## config.mk

```make
export PLATFORM = ihp-sg13g2
export DESIGN_NAME = divider32_flat
export DESIGN_NICKNAME = d
export VERILOG_FILES = /design/src/rtl/divider32_if.sv /design/src/rtl/divider32.sv /design/src/flat_wrapper.sv
export SDC_FILE = /design/constraint.sdc
export NUM_CORES = 1
export LEC_CHECK = 0
export ABC_AREA = 1
export BUFFER_PORTS_ARGS = -buffer_cell sg13g2_buf_2
export CORE_UTILIZATION = 55
export CTS_CLUSTER_DIAMETER = 50
export DETAILED_ROUTE_END_ITERATION = 10
export PLACE_DENSITY = 0.87
export SLEW_MARGIN = 20
export SYNTH_ARGS = -nofsm -noshare
export SYNTH_HDL_FRONTEND = slang
export SYNTH_SLANG_ARGS = --single-unit
```

## constraint.sdc

```tcl
create_clock -name iClk -period 4 [get_ports iClk]
set_clock_uncertainty 0.1 [all_clocks]
set_input_delay 0.4 -clock iClk [delete_from_list [all_inputs] [get_ports iClk]]
set_output_delay 0.4 -clock iClk [all_outputs]
set_load 0.02 [all_outputs]
```

## src/rtl/divider32_if.sv

```systemverilog
// Handshake and result bundle between the datapath and the iterative divider.
// The master drives requests and operands; the slave is the divider itself.
interface divider32_if;
  logic        iStart;
  logic        iSigned;
  logic [31:0] iDividend;
  logic [31:0] iDivisor;
  logic [31:0] oQuotient;
  logic [31:0] oRemainder;
  logic        oBusy;
  logic        oDone;
  logic        oDivZero;

  modport master (
    output iStart, iSigned, iDividend, iDivisor,
    input  oQuotient, oRemainder, oBusy, oDone, oDivZero
  );

  modport slave (
    input  iStart, iSigned, iDividend, iDivisor,
    output oQuotient, oRemainder, oBusy, oDone, oDivZero
  );
endinterface

```

## src/rtl/divider32.sv

```systemverilog
// Iterative 32-bit signed/unsigned restoring divider, one quotient bit per cycle.
// Results are registered and held until the next accepted start.
module divider32 (
  input  logic      iClk,
  input  logic      iRst,
  divider32_if.slave bus
);

  typedef enum logic [1:0] {StIdle, StCalc, StFin} stateT;

  stateT       stateQ, stateD;
  logic [31:0] divisorQ, divisorD;
  logic [32:0] remQ, remD;
  logic [31:0] quoQ, quoD;
  logic [5:0]  cntQ, cntD;
  logic        quoNegQ, quoNegD;
  logic        remNegQ, remNegD;
  logic        zeroFlagQ, zeroFlagD;
  logic [31:0] quotientQ, quotientD;
  logic [31:0] remainderQ, remainderD;
  logic        busyQ, busyD;
  logic        doneQ, doneD;
  logic        divZeroQ, divZeroD;

  logic        dvdNeg, dvsNeg;
  logic [33:0] shifted, trial;

  always_ff @(posedge iClk) begin
    if (iRst) begin
      stateQ     <= StIdle;
      divisorQ   <= '0;
      remQ       <= '0;
      quoQ       <= '0;
      cntQ       <= '0;
      quoNegQ    <= 1'b0;
      remNegQ    <= 1'b0;
      zeroFlagQ  <= 1'b0;
      quotientQ  <= '0;
      remainderQ <= '0;
      busyQ      <= 1'b0;
      doneQ      <= 1'b0;
      divZeroQ   <= 1'b0;
    end else begin
      stateQ     <= stateD;
      divisorQ   <= divisorD;
      remQ       <= remD;
      quoQ       <= quoD;
      cntQ       <= cntD;
      quoNegQ    <= quoNegD;
      remNegQ    <= remNegD;
      zeroFlagQ  <= zeroFlagD;
      quotientQ  <= quotientD;
      remainderQ <= remainderD;
      busyQ      <= busyD;
      doneQ      <= doneD;
      divZeroQ   <= divZeroD;
    end
  end

  always_comb begin
    stateD     = stateQ;
    divisorD   = divisorQ;
    remD       = remQ;
    quoD       = quoQ;
    cntD       = cntQ;
    quoNegD    = quoNegQ;
    remNegD    = remNegQ;
    zeroFlagD  = zeroFlagQ;
    quotientD  = quotientQ;
    remainderD = remainderQ;
    busyD      = busyQ;
    doneD      = 1'b0;
    divZeroD   = divZeroQ;

    dvdNeg  = bus.iSigned & bus.iDividend[31];
    dvsNeg  = bus.iSigned & bus.iDivisor[31];
    shifted = {remQ, quoQ[31]};
    trial   = shifted - {2'b00, divisorQ};

    case (stateQ)
      StIdle: begin
        if (bus.iStart) begin
          busyD = 1'b1;
          if (bus.iDivisor == '0) begin
            // Quotient register parks the raw dividend for the zero-divisor result.
            zeroFlagD = 1'b1;
            quoD      = bus.iDividend;
            stateD    = StFin;
          end else begin
            zeroFlagD = 1'b0;
            quoD      = dvdNeg ? -bus.iDividend : bus.iDividend;
            divisorD  = dvsNeg ? -bus.iDivisor : bus.iDivisor;
            remD      = '0;
            cntD      = '0;
            quoNegD   = dvdNeg ^ dvsNeg;
            remNegD   = dvdNeg;
            stateD    = StCalc;
          end
        end
      end

      StCalc: begin
        remD = trial[33] ? shifted[32:0] : trial[32:0];
        quoD = {quoQ[30:0], ~trial[33]};
        cntD = cntQ + 6'd1;
        if (cntQ == 6'd31) begin
          stateD = StFin;
        end
      end

      StFin: begin
        busyD    = 1'b0;
        doneD    = 1'b1;
        divZeroD = zeroFlagQ;
        if (zeroFlagQ) begin
          quotientD  = '1;
          remainderD = quoQ;
        end else begin
          quotientD  = quoNegQ ? -quoQ : quoQ;
          remainderD = remNegQ ? -remQ[31:0] : remQ[31:0];
        end
        stateD = StIdle;
      end

      default: stateD = StIdle;
    endcase
  end

  assign bus.oQuotient  = quotientQ;
  assign bus.oRemainder = remainderQ;
  assign bus.oBusy      = busyQ;
  assign bus.oDone      = doneQ;
  assign bus.oDivZero   = divZeroQ;

endmodule

```

## src/flat_wrapper.sv

```systemverilog
// flat-port wrapper written by rule: the top's interface ports become plain ports
module divider32_flat 
  (iClk, iRst, bus_iStart, bus_iSigned, bus_iDividend, bus_iDivisor, bus_oQuotient, bus_oRemainder, bus_oBusy, bus_oDone, bus_oDivZero);
  divider32_if bus_i ();
  input  logic iClk;
  input  logic iRst;
  input wire logic [$bits(bus_i.iStart)-1:0] bus_iStart;
  input wire logic [$bits(bus_i.iSigned)-1:0] bus_iSigned;
  input wire logic [$bits(bus_i.iDividend)-1:0] bus_iDividend;
  input wire logic [$bits(bus_i.iDivisor)-1:0] bus_iDivisor;
  output wire logic [$bits(bus_i.oQuotient)-1:0] bus_oQuotient;
  output wire logic [$bits(bus_i.oRemainder)-1:0] bus_oRemainder;
  output wire logic [$bits(bus_i.oBusy)-1:0] bus_oBusy;
  output wire logic [$bits(bus_i.oDone)-1:0] bus_oDone;
  output wire logic [$bits(bus_i.oDivZero)-1:0] bus_oDivZero;
  assign bus_i.iStart = bus_iStart;
  assign bus_i.iSigned = bus_iSigned;
  assign bus_i.iDividend = bus_iDividend;
  assign bus_i.iDivisor = bus_iDivisor;
  assign bus_oQuotient = bus_i.oQuotient;
  assign bus_oRemainder = bus_i.oRemainder;
  assign bus_oBusy = bus_i.oBusy;
  assign bus_oDone = bus_i.oDone;
  assign bus_oDivZero = bus_i.oDivZero;
  divider32 u_core (.iClk(iClk), .iRst(iRst), .bus(bus_i));
endmodule
```

==> metrics.log, run 1 <==
[metrics] outcome: finished, violations left
[metrics] violations in the final reports: max-fanout violations
[metrics] final RePlAce weighted congestion: 0.529
[metrics] portion of the post-synthesis area used by sequential elements: 0.403
[metrics] number of inserted filler cells in the final layout: 1832
[metrics] ant diodes: 0
[metrics] final critical path time including I/O delays and setup: 3.57 ns
[metrics] iteration count of the initial detailed-routing pass: 5
[metrics] storage element area: 8570 um2
[metrics] count of standard-cell rows: 51
[metrics] critical path class: flop to flop
[metrics] share of post-route cells with drive strength above 1: 0.155
[metrics] post-route worst hold slack: 0.0926 ns
[metrics] Syn-to-layout area delta: 18.5%
[metrics] IR drop worst, VDD: 8.81 mV
[metrics] count of unresolved DRC violations after routing: 0
[metrics] most common cell type on the critical path: sg13g2_nand2_1
[metrics] slowest CP cell: sg13g2_dfrbpq_1
[metrics] class of the worst hold path: input pin to flop
[metrics] initial core utilization: 0.562
[metrics] area of the core: 37800 um2
[metrics] top-level port count: 135
[metrics] first-pass GRT wire length: 71800 um
[metrics] Worst setup SP type: flop
[metrics] final core utilization: 0.666
[metrics] Layout Cells excl Fill: 1958
[metrics] number of sinks handled by clock tree synthesis: 175
[metrics] # placed instances: 1890
[metrics] part of the total power dissipated in sequential elements: 0.489
[metrics] Lkg Pwr: 946 nW
[metrics] final net count: 2013
[metrics] wire length per cell after detailed routing: 23.4 um
[metrics] clock root cell: sg13g2_buf_8
[metrics] TritonCTS clock tree: built
[metrics] proportion of power drawn by combinational gates: 0.177
[metrics] leading cell types by total area after synthesis: sg13g2_dfrbpq_1 (40%), sg13g2_a21oi_1 (9.5%), sg13g2_nand2_1 (7.7%), sg13g2_o21ai_1 (6.1%), sg13g2_xnor2_1 (5.5%)
[metrics] Port Buffers: 134
[metrics] wire length the detailed router placed on Metal2: 23400 um
[metrics] netlist area before placement: 21300 um2
[metrics] drt total wl: 45900 um
[metrics] clock insertion delay at the later pin of the skew report: 0.39 ns
[metrics] P_int: 4.07 mW
[metrics] cell class contributing the biggest share of worst-path delay: simple AND/OR/NAND/NOR gates
[metrics] Max Buffers Root-to-Sink: 3
[metrics] Die Span Y: 232 um
[metrics] data required time at the worst endpoint: 4.14 ns
[metrics] clock share of power: 0.334
[metrics] antenna violation net count after detailed routing: 0
[metrics] iteration-0 DRC count of the detailed router: 757
[metrics] H-tree levels: 5
[metrics] number of setup violations in the final report: 0
[metrics] Buffers & Inverters on Critical Path: 3
[metrics] Max Cap Viol: 0
[metrics] routed length on Metal4: 2720 um
[metrics] uppermost layer routed: Metal5
[metrics] via count of the first global-routing pass: 11005
[metrics] data arrival time at the worst-slack endpoint: 3.71 ns
[metrics] final hold vios: 0
[metrics] GRT Util Overall: 0.111
[metrics] Detail Placement HPWL: 36600 um
[metrics] share of the cycle needed by the critical path after routing: 0.892
[metrics] count of distinct cell types in the synthesized netlist: 34
[metrics] maximum number of pins on one net before global-route repair: 17
[metrics] number of max-slew violations in the final report: 0
[metrics] cts bufs inserted: 49
[metrics] synthesized area per cell: 13.5 um2
[metrics] remaining global-route overflow: 0
[metrics] inserted tap cell count: 0
[metrics] drt via density: 5.85
[metrics] post-place setup slack: 0.253 ns
[metrics] CP endpoint kind: flop
[metrics] antenna violations before repair: 0
[metrics] Cells after Synth: 1574
[metrics] switching power as a share of total power: 0.241
[metrics] fin worst setup slack: 0.433 ns
[metrics] Switch Pwr: 1.29 mW
[metrics] Worst Tran Pin Value: 0.507 ns
[metrics] top cell type's share of synthesized area: 0.403
[metrics] CP max stage delay: 0.23 ns
[metrics] vias after detailed routing: 11463
[metrics] die span in x: 232 um
[metrics] dominant cell type by area after synthesis: sg13g2_dfrbpq_1
[metrics] number of max-fanout violations in the final report: 1
[metrics] combined area of the multi-input logic cells: 10800 um2
[metrics] number of register bits inferred by synthesis: 175
[metrics] maximum clock frequency: 280 MHz
[metrics] max_slew headroom: 0.798
[metrics] synthesis warning total: 1
[metrics] CTS clock-pin slew for the worst setup and hold paths: 0.03 ns
[metrics] Die Area: 53700 um2
[metrics] commonest cells after routing, fill and taps aside: sg13g2_nand2_1 (225), sg13g2_a21oi_1 (223), sg13g2_tiehi (175), sg13g2_dfrbpq_1 (174), sg13g2_inv_1 (151)
[metrics] highest fanout seen on the critical path: 8
[metrics] most common cell after layout, fill and taps aside: sg13g2_nand2_1
[metrics] total power divided by cell area: 213 nW/um2
[metrics] routed length on Metal3: 19700 um
-- layout make-up --
type | instances | share of cell area
multi-input cells | 1140 | 0.428
flip-flops and latches | 175 | 0.340
repair buffers | 247 | 0.0823
clock buffers | 49 | 0.0597
tie cells | 175 | 0.0504
inverters | 157 | 0.0363
clock inverters | 15 | 0.00324
-- cells in the mapped netlist, drive strengths merged --
cell         instances
nand4                1
xnor2               80
dlygate4sd2          4
and3                 1
a21oi              228
tiehi                1
nand3               42
nand3b               5
inv                157
nor3                15
nor2b               11
buf                 97
o21ai              143
a22oi               70
or2                  2
nand2b              36
a21o                35
nor2               182
and2                 4
dfrbpq             175
nand2              254
a221oi               3
xor2                28
-- through the flow --
stage	total power, mW	setup TNS (ns)	area (um2)
floorplan	3.32	0	22500
global route	5.57	-0.00807	25200
detailed placement	3.55	0	23600
global placement	3.51	0	23600
CTS	5.33	0	25200
finish	5.36	0	25200
-- worst paths after layout --
path / depth (start not counted) / endpoint / slack [ns] / startpoint
max: 40 / u_core.remQ[23] / 0.43 / u_core.remQ[0]
min reg2reg: 2 / u_core.cntQ[1] / 0.20 / u_core.cntQ[0]
max reg2reg: 40 / u_core.remQ[23] / 0.43 / u_core.remQ[0]
min: 2 / u_core.bus.oDone / 0.09 / iRst
-- flip-flops by register name, summed over array words and instances (netlist names) --
name                   count
u_core.bus.oBusy           1
u_core.bus.oDivZero        1
u_core.bus.oDone           1
u_core.bus.oQuotient      32
u_core.bus.oRemainder     32
u_core.cntQ                6
u_core.divisorQ           32
u_core.quoNegQ             1
u_core.quoQ               32
u_core.remNegQ             1
u_core.remQ               33
u_core.stateQ              2
u_core.zeroFlagQ           1
-- power by group through the flow --
stage | Combinational [mW] | Clock (mW) | Sequential, mW
finish | 0.947 | 1.79 | 2.62
global route | 1.05 | 1.88 | 2.63
CTS | 0.918 | 1.79 | 2.62
detailed placement | 0.906 | 0 | 2.64
global placement | 0.870 | 0 | 2.64
floorplan | 0.718 | 0 | 2.60
-- cell families after synthesis --
group	synth area share
other	0.000341
buffers and inverters	0.0898
and+or+nand+nor	0.215
DFF	0.403
AOI/OAI and AO/OA	0.218
xor gates and xnor gates	0.0737
-- repair_timing --
action                     4_1_cts  5_1_grt
setup endpoints to repair        0       28
gates resized for setup          0        9
hold buffers                     0        0
setup buffers                    0        4
-- metal layers --
metal / track usage / vias up
Metal5: 0 / -
Metal2: 0.286 / 5113
Metal1: - / 5893
Metal4: 0.00332 / 3
Metal3: 0.168 / 454
Power figures use the tool's default switching activity.
==> run 2: changes to the inputs <==
--- a/config.mk
+++ b/config.mk
@@ -8,3 +8,2 @@
 export ABC_AREA = 1
-export BUFFER_PORTS_ARGS = -buffer_cell sg13g2_buf_2
 export CORE_UTILIZATION = 55
@@ -12,3 +11,4 @@
 export DETAILED_ROUTE_END_ITERATION = 10
-export PLACE_DENSITY = 0.87
+export DONT_BUFFER_PORTS = 1
+export PLACE_DENSITY = 0.83
 export SLEW_MARGIN = 20
==> constraint.sdc (replaced) <==
create_clock -name iClk -period 3.6 [get_ports iClk]
set_clock_uncertainty 0.1 [all_clocks]
set_input_delay 0.54 -clock iClk [delete_from_list [all_inputs] [get_ports iClk]]
set_output_delay 0.54 -clock iClk [all_outputs]
set_load 0.02 [all_outputs]
==> metrics.log, run 2 (synthesized netlist as in run 1, its figures left out) <==
[metrics] outcome: finished, violations left
[metrics] violations in the final reports: max-fanout violations
[metrics] Buffers & Inverters on Critical Path: 11 (+8)
[metrics] slack of the worst reg-to-reg path: 0.29 ns (-0.14 ns)
[metrics] Lkg Pwr: 985 nW (+4.2%)
[metrics] CP max stage delay: 0.15 ns (-0.08 ns)
[metrics] count of unresolved DRC violations after routing: 0 (unchanged)
[metrics] number of inserted filler cells in the final layout: 1920 (+4.8%)
[metrics] antenna violations before repair: 0 (unchanged)
[metrics] Port Buffers: 0 (-100%)
[metrics] number of max-slew violations in the final report: 0 (unchanged)
[metrics] final critical path time including I/O delays and setup: 3.35 ns
[metrics] initial core utilization: 0.562 (unchanged)
[metrics] count of standard-cell rows: 51 (unchanged)
[metrics] antenna violation net count after detailed routing: 0 (unchanged)
[metrics] Max Cap Viol: 0 (unchanged)
[metrics] TritonCTS clock tree: built
[metrics] clock root cell: sg13g2_buf_8
[metrics] end point of the most critical hold path: u_core.quoQ[4]
[metrics] highest fanout seen on the critical path: 3 (-5)
[metrics] data required time at the worst endpoint: 3.75 ns (-0.39 ns)
[metrics] Detail Placement HPWL: 35000 um (-4.2%)
[metrics] Layout Cells excl Fill: 1833 (-6.4%)
[metrics] cell class contributing the biggest share of worst-path delay: simple AND/OR/NAND/NOR gates
[metrics] H-tree levels: 5 (unchanged)
[metrics] inserted tap cell count: 0 (unchanged)
[metrics] via count of the first global-routing pass: 10378 (-5.7%)
[metrics] ant diodes: 0 (unchanged)
[metrics] register with the most flip-flops: u_core.remQ
[metrics] share of the cycle needed by the critical path after routing: 0.929
[metrics] Die Span Y: 232 um (unchanged)
[metrics] area of the core: 37800 um2 (unchanged)
[metrics] die span in x: 232 um (unchanged)
[metrics] number of sinks handled by clock tree synthesis: 175 (unchanged)
[metrics] maximum number of pins on one net before global-route repair: 104 (+87)
[metrics] clock insertion delay at the later pin of the skew report: 0.37 ns (-0.02 ns)
[metrics] number of hold buffers added after cts: 0 (unchanged)
[metrics] CP endpoint kind: flop
[metrics] # placed instances: 1749 (-7.5%)
[metrics] first-pass GRT wire length: 69400 um (-3.5%)
[metrics] remaining global-route overflow: 0 (unchanged)
[metrics] Worst setup SP type: input pin
[metrics] flip-flop count of the largest register after layout: 33 (unchanged)
[metrics] critical path class: input pin to flop
[metrics] Worst Tran Pin Value: 0.303 ns (-0.204 ns)
[metrics] post-route worst hold slack: 0.135 ns (+0.0427 ns)
[metrics] Max Buffers Root-to-Sink: 3 (unchanged)
[metrics] drt via density: 6.00 (+2.6%)
[metrics] total power divided by cell area: 244 nW/um2 (+15%)
[metrics] reg2reg end: u_core.remQ[13]
[metrics] iteration count of the initial detailed-routing pass: 5 (unchanged)
[metrics] CTS clock-pin slew for the worst setup and hold paths: 0.03 ns (about the same)
[metrics] worst reg2reg path depth: 38 (-5.0%)
[metrics] share of post-route cells with drive strength above 1: 0.104 (-0.0505)
[metrics] final hold vios: 0 (unchanged)
[metrics] IR drop worst, VDD: 5.56 mV (-37%)
[metrics] max_slew headroom: 0.879 (+0.0813)
[metrics] class of the worst hold path: input pin to flop
[metrics] iteration-0 DRC count of the detailed router: 824 (+8.9%)
[metrics] maximum clock frequency: 299 MHz
[metrics] commonest cells after routing, fill and taps aside: sg13g2_a21oi_1 (223), sg13g2_nand2_1 (222), sg13g2_tiehi (175), sg13g2_dfrbpq_1 (170), sg13g2_inv_1 (150)
[metrics] wire length per cell after detailed routing: 24.4 um (+4.3%)
[metrics] GRT Util Overall: 0.108 (-0.00281)
[metrics] Syn-to-layout area delta: 13.7%
[metrics] data arrival time at the worst-slack endpoint: 3.50 ns (-0.21 ns)
[metrics] vias after detailed routing: 11007 (-4.0%)
[metrics] number of setup violations in the final report: 0 (unchanged)
[metrics] startpoint of the lowest-slack hold path: iRst
[metrics] launching point of the worst reg2reg path: u_core.quoQ[31]
[metrics] top-level port count: 135 (unchanged)
[metrics] Cells on Worst Hold Path: 1 (-1)
[metrics] Die Area: 53700 um2 (unchanged)
[metrics] cts bufs inserted: 49 (unchanged)
[metrics] drt total wl: 44800 um (-2.3%)
[metrics] most common cell after layout, fill and taps aside: sg13g2_a21oi_1
[metrics] most common cell type on the critical path: sg13g2_nor2_2
[metrics] final net count: 1888 (-6.2%)
[metrics] final RePlAce weighted congestion: 0.517 (-2.1%)
[metrics] number of max-fanout violations in the final report: 1 (unchanged)
[metrics] slowest CP cell: sg13g2_or2_1
run 2: changes by cell type in the layout (fill, tap and decap cells not counted), sizes merged:
cell,before,now
buf,296,171
run 2: how the worst max path moves through the flow:
stage,startpoint,end,slack [ns],cells after the start
after global routing,u_core.quoQ[31],u_core.remQ[7],-0.02,38
after detailed placement,bus_iDivisor[0],u_core.quoQ[30],-0.16,37
after floorplan,bus_iDividend[2],u_core.quoQ[30],0.33,43
after global placement,bus_iDivisor[0],u_core.quoQ[30],0.007,37
final,bus_iDividend[0],u_core.quoQ[30],0.25,43
after CTS,u_core.quoQ[31],u_core.remQ[7],0.15,38
run 2: layer usage:
layer   vias to the layer above  part of all wire  track usage  routed length, um
Metal1                     5657                 -            -                  -
Metal2                     4909              0.51        0.277              23100
Metal3                      439              0.43        0.165              19200
Metal4                        2             0.056      0.00300               2520
Metal5                        -          0.000067            0                  3
run 2: through the flow:
stage | utilization | setup WS, ns | area (um2) | total power, mW | setup TNS, ns
3_3_place_gp | 0.591 | 0.00695 | 22400 | 3.85 | 0
4_1_cts | 0.633 | 0.145 | 24000 | 5.87 | 0
2_1_floorplan | - | 0.332 | 22500 | 3.69 | 0
6_report | 0.639 | 0.254 | 24200 | 5.91 | 0
3_5_place_dp | 0.591 | -0.159 | 22400 | 3.88 | -4.61
5_1_grt | 0.639 | -0.0222 | 24200 | 6.13 | -0.111
run 2: repair_timing:
item	CTS	global route
setup buffers	0	20
endpoints found under the setup margin	0	44
gates resized for setup	0	24
run 2: layout make-up:
| class | instances | area [um2] | area share |
|---|---|---|---|
| inverters | 157 | 920 | 0.0380 |
| repair buffers | 122 | 1010 | 0.0419 |
| flip-flops and latches | 175 | 8580 | 0.355 |
| multi-input cells | 1140 | 10800 | 0.447 |
| clock buffers | 49 | 1500 | 0.0621 |
| tie cells | 175 | 1270 | 0.0525 |
| clock inverters | 15 | 81.6 | 0.00337 |
run 2: where the power goes:
| group | switching (mW) | internal, mW |
|---|---|---|
| logic | 0.621 | 0.375 |
| clock network | 0.650 | 1.33 |
| registers | 0.122 | 2.81 |
